## src/rtl/mem_arb_pkg.sv

```systemverilog
// Shared types for the unified-memory arbiter: FSM states, grant encoding and
// the starvation counter width helper.
package mem_arb_pkg;

  typedef enum logic [1:0] {
    ARB_IDLE = 2'd0,
    ARB_BUSY = 2'd1,
    ARB_RESP = 2'd2
  } arb_state_e;

  typedef enum logic {
    GNT_IF = 1'b0,
    GNT_DM = 1'b1
  } arb_gnt_e;

  // Bits needed to hold 0..starve_max inclusive.
  function automatic int starve_cnt_w(input int starve_max);
    return (starve_max < 1) ? 1 : $clog2(starve_max + 1);
  endfunction

endpackage

```

## src/rtl/arb_starve_cnt.sv

```systemverilog
// Saturating count of consecutive data grants taken while a fetch was waiting.
// Clear has priority over increment.
module arb_starve_cnt
  import mem_arb_pkg::*;
#(
  parameter int MAX = 4,
  parameter int W   = starve_cnt_w(MAX)
) (
  input  logic clock,
  input  logic reset_n,
  input  logic inc,
  input  logic clr,
  output logic sat
);

  localparam logic [W-1:0] MAX_V = W'(MAX);

  logic [W-1:0] cnt;

  always_ff @(posedge clock or negedge reset_n) begin
    if (!reset_n) begin
      cnt <= '0;
    end else if (clr) begin
      cnt <= '0;
    end else if (inc && !sat) begin
      cnt <= cnt + 1'b1;
    end
  end

  assign sat = (cnt == MAX_V);

endmodule

```

## src/rtl/mem_arbiter.sv

```systemverilog
// Shares one req/ack memory between instruction fetch and data ports.
// Data wins by default; a starvation counter forces a fetch grant eventually.
module mem_arbiter
  import mem_arb_pkg::*;
#(
  parameter int ADDR_W     = 32,
  parameter int DATA_W     = 32,
  parameter int STARVE_MAX = 4
) (
  input  logic              clock,
  input  logic              reset_n,
  input  logic              if_req,
  input  logic [ADDR_W-1:0] if_addr,
  output logic [DATA_W-1:0] if_rdata,
  output logic              if_ready,
  input  logic              dm_read,
  input  logic              dm_write,
  input  logic [ADDR_W-1:0] dm_addr,
  input  logic [DATA_W-1:0] dm_wdata,
  output logic [DATA_W-1:0] dm_rdata,
  output logic              dm_ready,
  output logic              mem_req,
  output logic              mem_we,
  output logic [ADDR_W-1:0] mem_addr,
  output logic [DATA_W-1:0] mem_wdata,
  input  logic [DATA_W-1:0] mem_rdata,
  input  logic              mem_ack,
  output logic              err,
  output arb_state_e        dbg_state
);

  // Handshake: a requester raises if_req or dm_read/dm_write and holds it,
  // with stable address/data, until its one-cycle ready pulse; the arbiter
  // samples requests only in IDLE, so the request and ready cycle never overlap
  // with a new grant for the same access.

  arb_state_e            state_q, state_d;
  arb_gnt_e              gnt_q;
  logic                  we_q;
  logic [ADDR_W-1:0]     addr_q;
  logic [DATA_W-1:0]     wdata_q;
  logic                  dm_pend, pick_if, grant;
  logic                  sat, cnt_inc, cnt_clr;

  assign dm_pend = dm_read | dm_write;
  assign pick_if = if_req && (!dm_pend || sat);

  always_comb begin
    state_d = state_q;
    grant   = 1'b0;
    cnt_inc = 1'b0;
    cnt_clr = 1'b0;
    unique case (state_q)
      ARB_IDLE: begin
        if (dm_pend || if_req) begin
          grant   = 1'b1;
          state_d = ARB_BUSY;
          cnt_inc = !pick_if && if_req;
          cnt_clr = pick_if || !if_req;
        end
      end
      ARB_BUSY: if (mem_ack) state_d = ARB_RESP;
      ARB_RESP: state_d = ARB_IDLE;
      default:  state_d = ARB_IDLE;
    endcase
  end

  always_ff @(posedge clock or negedge reset_n) begin
    if (!reset_n) state_q <= ARB_IDLE;
    else          state_q <= state_d;
  end

  // Issue registers: the memory side never sees the requesters directly.
  always_ff @(posedge clock or negedge reset_n) begin
    if (!reset_n) begin
      gnt_q   <= GNT_IF;
      we_q    <= 1'b0;
      addr_q  <= '0;
      wdata_q <= '0;
      err     <= 1'b0;
    end else if (grant) begin
      gnt_q   <= pick_if ? GNT_IF : GNT_DM;
      we_q    <= !pick_if && dm_write;
      addr_q  <= pick_if ? if_addr : dm_addr;
      wdata_q <= pick_if ? '0 : dm_wdata;
      if (dm_read && dm_write) err <= 1'b1;
    end
  end

  always_ff @(posedge clock or negedge reset_n) begin
    if (!reset_n) begin
      if_rdata <= '0;
      dm_rdata <= '0;
    end else if (state_q == ARB_BUSY && mem_ack) begin
      if (gnt_q == GNT_IF) if_rdata <= mem_rdata;
      else if (!we_q)      dm_rdata <= mem_rdata;
    end
  end

  arb_starve_cnt #(.MAX(STARVE_MAX)) u_starve (
    .clock   (clock),
    .reset_n (reset_n),
    .inc     (cnt_inc),
    .clr     (cnt_clr),
    .sat     (sat)
  );

  assign mem_req   = (state_q == ARB_BUSY);
  assign mem_we    = mem_req && we_q;
  assign mem_addr  = addr_q;
  assign mem_wdata = wdata_q;
  assign if_ready  = (state_q == ARB_RESP) && (gnt_q == GNT_IF);
  assign dm_ready  = (state_q == ARB_RESP) && (gnt_q == GNT_DM);
  assign dbg_state = state_q;

endmodule

```

## config.mk

```make
export PLATFORM = ihp-sg13g2
export DESIGN_NAME = mem_arbiter
export DESIGN_NICKNAME = d
export VERILOG_FILES = /design/src/rtl/mem_arb_pkg.sv /design/src/rtl/arb_starve_cnt.sv /design/src/rtl/mem_arbiter.sv
export SDC_FILE = /design/constraint.sdc
export NUM_CORES = 1
export LEC_CHECK = 0
export BUFFER_PORTS_ARGS = -buffer_cell sg13g2_buf_4
export CAP_MARGIN = 20
export CORE_MARGIN = 22
export CORE_UTILIZATION = 49
export DETAILED_ROUTE_END_ITERATION = 12
export GPL_TIMING_DRIVEN = 0
export PLACE_DENSITY = 0.83
export SYNTH_ARGS = -nofsm -noshare
export SYNTH_HDL_FRONTEND = slang
export SYNTH_SLANG_ARGS = --single-unit
export TNS_END_PERCENT = 50
```

## constraint.sdc

```tcl
create_clock -name clock -period 1.6 [get_ports clock]
set_clock_uncertainty 0.15 [all_clocks]
set_input_delay 0.08 -clock clock [delete_from_list [all_inputs] [get_ports clock]]
set_output_delay 0.08 -clock clock [all_outputs]
set_load 0.03 [all_outputs]
```

## Word level (Yosys, flattened, before mapping)

Cells that the tools add are included.

- Register bits: 136
- Logic and storage cells: 54
- Bits of input ports: 134
- Output and inout bits: 135

- Add/subtract/negate cells: 1
- Bitwise gates (word level): 3
- Muxes and demuxes: 14
- Reduce and logical (&&, ||, !) cells: 22
- Equal/unequal tests: 5

Operator list:

| operator | number |
|---|---|
| 2-to-1 mux 32 bit | 2 |
| logical AND 1 bit | 9 |
| 2-to-1 mux 1 bit | 7 |
| 2-to-1 mux 3 bit | 2 |
| AND reduction 2 bit | 3 |
| zero test 1 bit | 4 |
| 2-to-1 mux 2 bit | 2 |
| one-hot mux 2 bit (2 select lines) | 1 |
| adder 3 x 1 -> 3 bit, second input constant | 1 |
| equality test 3 bit, second input constant | 1 |
| logical OR 1 bit | 3 |
| AND reduction 3 bit | 1 |
| equality test 2 x 1 -> 1 bit, second input constant | 1 |
| equality test 2 bit, second input constant | 1 |
| zero test 2 bit | 1 |
| inequality test 2 x 1 -> 1 bit, second input constant | 1 |
| inequality test 2 bit, second input constant | 1 |
| inverter 1 bit | 2 |
| nonzero test 2 bit | 1 |
| OR 1 bit | 1 |

## Longest topological paths before layout

Gate-level depths: netlist of run 1.

- Depth in word-level cells: 11
- Mapped depth: 7
- Mapped depth without buffers: 4

## By module

A second synthesis of run 1 with hierarchy kept.

- Cells, all modules: 390
- Area, all modules: 10284.0 um^2

Modules (own cells, without submodules):

| module | area an instance (um^2) | times used | cells each | sequential area each (um^2) |
|---|---|---|---|---|
| mem_arbiter | 10030.0 | 1 | 376 | 6515.5 |
| arb_starve_cnt | 254.0 | 1 | 14 | 147.0 |

## Worst setup path after synthesis of run 1

OpenSTA, ideal clock, no wires.

- Path type: register to register
- Start: register state_q[0] (netlist: dbg_state[0])
- End: register dm_rdata[10]
- Slack: 0.155 ns
- Stages on the path, launching flop included: 6
- Setup time: 0.122 ns
- Period minus slack after synthesis: 1.445 ns
- Data required time: 1.328 ns
- Arrival time: 1.173 ns
- Path buffers: 1
- Path through: dfrbpq_1 > nor2b_2 > nand2_2 > nor3_2 > buf_8 > mux2_1

- Longest elaborated chain between the ends: 3

RTL lines:

| element | RTL line | RTL |
|---|---|---|
| start: declaration | mem_arbiter.sv:37 | `arb_state_e state_q, state_d;` |
| start signal: assignment | mem_arbiter.sv:70 | `else state_q <= state_d;` |
| equality test 2 x 1 -> 1 bit | -- |  |
| net mem_req | mem_arbiter.sv:22 | `output logic mem_req,` |
| logical AND 1 bit | mem_arbiter.sv:94 | `end else if (state_q == ARB_BUSY && mem_ack) begin` |
| AND reduction 3 bit (no line) | -- |  |
| end signal: assignment | mem_arbiter.sv:96 | `else if (!we_q) dm_rdata <= mem_rdata;` |
| end: declaration | mem_arbiter.sv:20 | `output logic [DATA_W-1:0] dm_rdata,` |

The timed path passes the listed nets, and every way through them passes these cells.
A chain may end at the register's enable or synchronous reset.

## Final worst setup path of run 1

- Start: input if_req
- End: register wdata_q[3] (netlist: mem_wdata[3])

- Longest elaborated chain between the ends: 3
- Elaborated cells on any way between the ends: 5
- Those cells by class: mux: 3; reduce/logical: 2

RTL lines:

| element | RTL line | RTL |
|---|---|---|
| start: declaration | mem_arbiter.sv:12 | `input logic if_req,` |
| logical OR 1 bit | mem_arbiter.sv:55 | `if (dm_pend \|\| if_req) begin` |
| 2-to-1 mux 1 bit | mem_arbiter.sv:55 |  |
| 2-to-1 mux 1 bit | mem_arbiter.sv:53 | `unique case (state_q)` |
| end signal: assignment | mem_arbiter.sv:85 | `wdata_q <= pick_if ? '0 : dm_wdata;` |
| end: declaration | mem_arbiter.sv:41 | `logic [DATA_W-1:0] wdata_q;` |

Parallel ways exist; a longest one is shown, timed or not.

==> results_dict.tcl, run 1 <==
set metrics [dict create \
    outcome "finished, violations left" \
    violations "fanout limit" \
    finalSetupViolations 0 \
    switching_share 0.297 \
    max_freq_ghz 0.648 \
    period_minus_slack_ns 1.54 \
    final_max_slew_viol_count 0 \
    grt-busiest-layer "Metal2" \
    placed_cell_area_um2 14500 \
    die_area_um2 35700 \
    area_growth_pct 77.5 \
    grtUsagemetal3 0.182 \
    cts_tree "built" \
    crit_path_max_fanout 8 \
    start_kind "input port" \
    wl_per_cell_um 40.1 \
    place_worst_setup_slack_ns -0.0668 \
    hold_viol 0 \
    crit-reg2reg-launch "u_starve.cnt[0]$_DFFE_PN0P_" \
    switchingPower_mw 5.49 \
    start_util 0.495 \
    cts.sinks 136 \
    yosys.area.top_type "dfrbpq_1" \
    final_nets 1055 \
    core_area_um2 20800 \
    portBuffers 268 \
    grt_overflow_total 0 \
    synth_nets 558 \
    critical_path_class "in -> reg" \
    pwr-share-comb 0.350 \
    grt_max_degree 17 \
    clkPwrFrac 0.234 \
    grt.metal4_usage 0.0104 \
    critPathCaptureType "flip-flop" \
    required_ns 1.68 \
    arrival_ns 1.62 \
    synthDistinctLibCells 23 \
    die_x_um 189 \
    htreeDepth 5 \
    netlist_area_um2 10300 \
    worstHoldStart "dm_wdata[6]" \
    whs_endpoint "mem_wdata[6]$_DFFE_PN0P_" \
    dp_hpwl_mm 21.6 \
    p_leak_nw 418 \
    clk_latency_ns 0.37 \
    cts_buffers 49 \
    rows 38 \
    synthTopCellsByArea "dfrbpq_1 65%, mux2_1 22%, o21ai_1 3.3%, nand2_1 2.7%, inv_1 2.0%" \
    yosysWarnings 1 \
    drc 0 \
    ff2ff_path_depth 6 \
    design_area_um2 18300 \
    hp-class "in -> reg" \
    grt_pass1_vias 5760 \
    top_level_ports 269 \
    p_per_area_nw_per_um2 1010 \
    vias_per_cell 6.16 \
    period_share 0.964 \
    reg2reg_to "mem_addr[1]$_DFFE_PN0P_" \
    drtPass1Iterations 5 \
    grt_pass1_wl_mm 52.8 \
    max_slew_margin 0.883 \
    tap_cells 0 \
    fin_util 0.879 \
    grt_use_metal2 0.381 \
    syn-instance-count 424 \
    num_vias 5714 \
    clkTransAtPathRegs_ns 0.03 \
    worst_slack_ns 0.0578 \
    gp_congestion 0.620 \
    synth_seq_area_share 0.646 \
    diodes 0 \
    wirelength_mm 37.1 \
    die_h_um 189 \
    ys_ff_latch 136 \
    r2r_slack_ns 0.06 \
    final_layout_size_suffix_gt1_frac 0.391 \
    min_path_cells 4 \
    rsz0062_at_grt "false" \
    drv_fanout 1 \
    avgSynthCellArea_um2 24.3 \
    ir_worst_vdd_mv 13.4 \
    maxCapViolations 0 \
    internal_power_mw 13.0 \
    total_power_mw 18.5 \
    grtUsageTotal 0.137 \
    antenna_found_initial 0 \
    cts_max_path_buffers 3 \
    cts_root_buf "buf_8" \
    ant_nets 0 \
    pwr-share-seq 0.415 \
    worstMarginPinSlew_ns 0.294 \
    ys.flop_type "dfrbpq_1" \
    drt_iter0_markers 466 \
    tns_ns 0 \
    yosysTopAreaCellShare 0.646 \
]
metrics by stage:
step | std cells | hold WS, ns
floorplan | 424 | 0.0113
global placement | 692 | 0.0944
detailed placement | 735 | 0.106
CTS | 927 | 0.101
global route | 927 | 0.110
finish | 927 | 0.122
layout make-up:
type                    instances  area, µm²
flip-flops and latches        136       6660
repair buffers                446       6440
multi-input cells             228       3180
fillers                       489       2520
clock buffers                  49       1500
plain buffers                  22        263
inverters                      38        207
clock inverters                 8       43.5
routing by layer:
metal	up-vias	wire length [µm]
Metal1	2552	-
Metal2	2872	20600
Metal3	286	14300
Metal4	4	2220
Metal5	-	31
state kept, by name (all words and copies together), names as in the netlist:
register,count
mem_wdata,32
we_q,1
mem_addr,32
if_rdata,32
gnt_q,1
dm_rdata,32
err,1
u_starve.cnt,3
dbg_state,2
kinds of logic (layout without fill, tap and decap cells):
family | count (synthesis) | count (layout) | synth area share
compound gates | 41 | 41 | 0.0362
xor+xnor | 1 | 1 | 0.00141
buf+inv | 60 | 563 | 0.0456
flops | 136 | 136 | 0.646
mux | 128 | 128 | 0.226
simple gates | 58 | 58 | 0.0450
how the worst max path moves through the flow:
| stage | from | to | cells after the start | slack, ns |
|---|---|---|---|---|
| after floorplan | dbg_state[0]$_DFFE_PN0P_ | dm_rdata[10]$_DFFE_PN0P_ | 5 | 0.15 |
| after global placement | dbg_state[0]$_DFFE_PN0P_ | dm_rdata[22]$_DFFE_PN0P_ | 5 | 0.23 |
| after detailed placement | dbg_state[0]$_DFFE_PN0P_ | dm_rdata[12]$_DFFE_PN0P_ | 6 | -0.07 |
| after CTS | dbg_state[0]$_DFFE_PN0P_ | dm_rdata[12]$_DFFE_PN0P_ | 7 | 0.03 |
| after global routing | u_starve.cnt[0]$_DFFE_PN0P_ | mem_addr[19]$_DFFE_PN0P_ | 7 | 0.01 |
| final | if_req | mem_wdata[3]$_DFFE_PN0P_ | 10 | 0.06 |
cells in the final DEF (no fill, tap or decap), drive strengths merged:
master	synthesis	routed
dfrbpq	136	136
inv	38	46
and2	2	2
buf	22	384
dlygate4sd3	0	133
nand3	2	2
nor3	4	4
xnor2	1	1
o21ai	38	38
nand2b	2	2
a21oi	2	2
nand2	40	40
nor2b	4	4
mux2	128	128
nor2	4	4
a22oi	1	1
power groups by stage:
stage	Combinational, mW	Sequential (mW)	Clock [mW]
6_report	6.47	7.67	4.33
3_3_place_gp	5.76	7.48	0
5_1_grt	6.76	7.77	4.49
4_1_cts	6.26	7.57	4.26
3_5_place_dp	5.94	7.54	0
2_1_floorplan	1.71	8.84	0
cell usage after synthesis, types with 2 or more instances:
cell / n
dfrbpq_1: 136
mux2_1: 126
nand2_1: 39
inv_1: 38
o21ai_1: 38
buf_2: 14
buf_4: 4
buf_8: 3
nor2_1: 3
nor2b_1: 3
nor3_1: 3
a21oi_1: 2
and2_1: 2
mux2_2: 2
nand2b_1: 2
nand3_1: 2
worst max-delay path, cell delays in order:
cell and delay (ns):
dlygate4sd3_1 0.37, buf_4 0.10, nor3_1 0.18, nand2b_1 0.12
buf_2 0.10, buf_1 0.17, buf_2 0.14, buf_1 0.19
nand2_1 0.11, o21ai_1 0.06
what timing repair did:
action                                 in CTS  in global routing
endpoints found under the hold margin     140                  0
resized for setup                           4                 14
hold buffers                              133                  0
setup buffers                               2                  0
setup endpoints to repair                  67                 78
pin swaps                                   1                  1
Note: power is estimated with default switching activity, not from simulation.
==> run 2, diff against run 1 <==
CORE_ASPECT_RATIO = 1.25   (was default)
CORE_MARGIN = default   (was 22)
==> results_dict.tcl, run 2 (synthesized netlist as in run 1, its figures left out) <==
set metrics [dict create \
    clk_latency_ns 0.36 \
    grtUsageTotal 0.143 \
    grt_pass1_wl_mm 50.2 \
    grt_overflow_total 0 \
    portBuffers 268 \
    diodes 0 \
    reg2reg_to "mem_wdata[14]$_DFFE_PN0P_" \
    arrival_ns 1.61 \
    die_area_um2 32500 \
    clkTransAtPathRegs_ns 0.03 \
    final_max_slew_viol_count 0 \
    maxCapViolations 0 \
    critPathCaptureType "flip-flop" \
    start_util 0.503 \
    crit_end "mem_wdata[14]$_DFFE_PN0P_" \
    crit-reg2reg-launch "dbg_state[0]$_DFFE_PN0P_" \
    drt_iter0_markers 372 \
    critical_path_class "in -> reg" \
    finalSetupViolations 0 \
    placed_cell_area_um2 14500 \
    grt_pass1_vias 5769 \
    vias_per_cell 6.02 \
    final_common_cell "buf_4" \
    cp_cell_sequence "dlygate4sd3_1, buf_4, nor3_1, nand2b_1, buf_2, buf_1, buf_1, buf_1, nand2_1, o21ai_1" \
    max_freq_ghz 0.647 \
    die_h_um 197 \
    r2r_slack_ns 0.09 \
    die_x_um 165 \
    drtPass1Iterations 4 \
    ir_worst_vdd_mv 12.9 \
    grt_use_metal2 0.382 \
    cts_buffers 49 \
    crit_top_cell "buf_1" \
    dp_hpwl_mm 20.7 \
    area_growth_pct 77.7 \
    start_kind "input port" \
    period_share 0.966 \
    startpoint "if_req" \
    n_fill_cell 427 \
    violations "fanout limit" \
    grtUsagemetal3 0.192 \
    max_stage_delay_ns 0.39 \
    grt_max_degree 17 \
    required_ns 1.66 \
    final_layout_size_suffix_gt1_frac 0.391 \
    cts_tree "built" \
    hold_viol 0 \
    rsz0062_at_grt "true" \
    top_level_ports 269 \
    worstMarginPinSlew_ns 0.295 \
    crit_path_max_fanout 8 \
    design_area_um2 18300 \
    htreeDepth 5 \
    slowest_stage "dlygate4sd3_1" \
    rows 42 \
    drc 0 \
    max_slew_margin 0.882 \
    drv_fanout 1 \
    cts_root_buf "buf_8" \
    p_leak_nw 404 \
    fin_util 0.894 \
    outcome "finished, violations left" \
    wl_per_cell_um 37.5 \
    cts_max_path_buffers 3 \
    antenna_found_initial 0 \
    p_per_area_nw_per_um2 1000 \
    ant_nets 0 \
    final_nets 1057 \
    grt.metal4_usage 0.0165 \
    wirelength_mm 34.8 \
    cts.sinks 136 \
    tap_cells 0 \
    gp_congestion 0.604 \
    hp-class "in -> async" \
    core_area_um2 20500 \
    grt-busiest-layer "Metal2" \
    num_vias 5592 \
    period_minus_slack_ns 1.55 \
    ff2ff_path_depth 9 \
    final_cell_mix "272 x buf_4, 136 x dfrbpq_1, 134 x dlygate4sd3_1" \
]
run 2: cell types whose count changed in the layout (fill, tap and decap cells not counted), sizes merged:
cell,previous run,this run
buf,384,385
dlygate4sd3,133,134
run 2: final cells by class:
type                    instances  area (µm²)  share of cell area
repair buffers                448        6460               0.353
inverters                      38         207              0.0113
plain buffers                  22         263              0.0144
clock buffers                  49        1500              0.0821
flip-flops and latches        136        6660               0.364
multi-input cells             228        3180               0.174
clock inverters                 8        43.5             0.00238
run 2: routing by layer:
| layer | vias up | wire length [µm] |
|---|---|---|
| Metal1 | 2554 | - |
| Metal2 | 2812 | 19500 |
| Metal3 | 226 | 13600 |
| Metal4 | 0 | 1790 |
| Metal5 | - | 0 |
run 2: metrics by stage:
step	hold slack, ns	setup TNS, ns	total power, mW	std cells	worst slack [ns]
after CTS	0.0444	0	18.0	929	0.0201
after global placement	0.0922	0	13.2	692	0.205
after floorplan	0.0113	0	10.5	424	0.155
final	0.0714	0	18.4	929	0.0539
after global routing	0.0739	-0.0157	18.9	929	-0.0157
after detailed placement	0.0932	-2.81	13.5	736	-0.126
run 2: worst min path at each step:
stage / start / end / slack, ns / cells after the start
after detailed placement: mem_ack / dbg_state[0]$_DFFE_PN0P_ / 0.09 / 2
after global routing: reset_n / mem_addr[1]$_DFFE_PN0P_ / 0.07 / 3
final: reset_n / mem_addr[1]$_DFFE_PN0P_ / 0.07 / 3
after CTS: reset_n / mem_addr[0]$_DFFE_PN0P_ / 0.04 / 3
after global placement: mem_ack / dbg_state[0]$_DFFE_PN0P_ / 0.09 / 2
after floorplan: mem_ack / dbg_state[0]$_DFFE_PN0P_ / 0.01 / 1
run 2: critical path: cells and delay by family:
kind,cells,cell delay (ns)
buf+inv,6,1.09
simple gates,3,0.37
compound gates,1,0.08
run 2: repair_timing:
| action | 4_1_cts | 5_1_grt |
|---|---|---|
| endpoints found under the hold margin | 135 | 0 |
| hold buffers | 134 | 0 |
| pin swaps | 1 | 1 |
| resized for setup | 2 | 16 |
| endpoints found under the setup margin | 32 | 100 |
| setup buffers | 2 | 0 |
run 2: power by group:
part	switching (mW)	total [mW]	internal, mW
combinational	3.28	6.40	3.12
clock	1.33	4.30	2.98
sequential	0.769	7.66	6.89
total	5.38	18.4	13.0
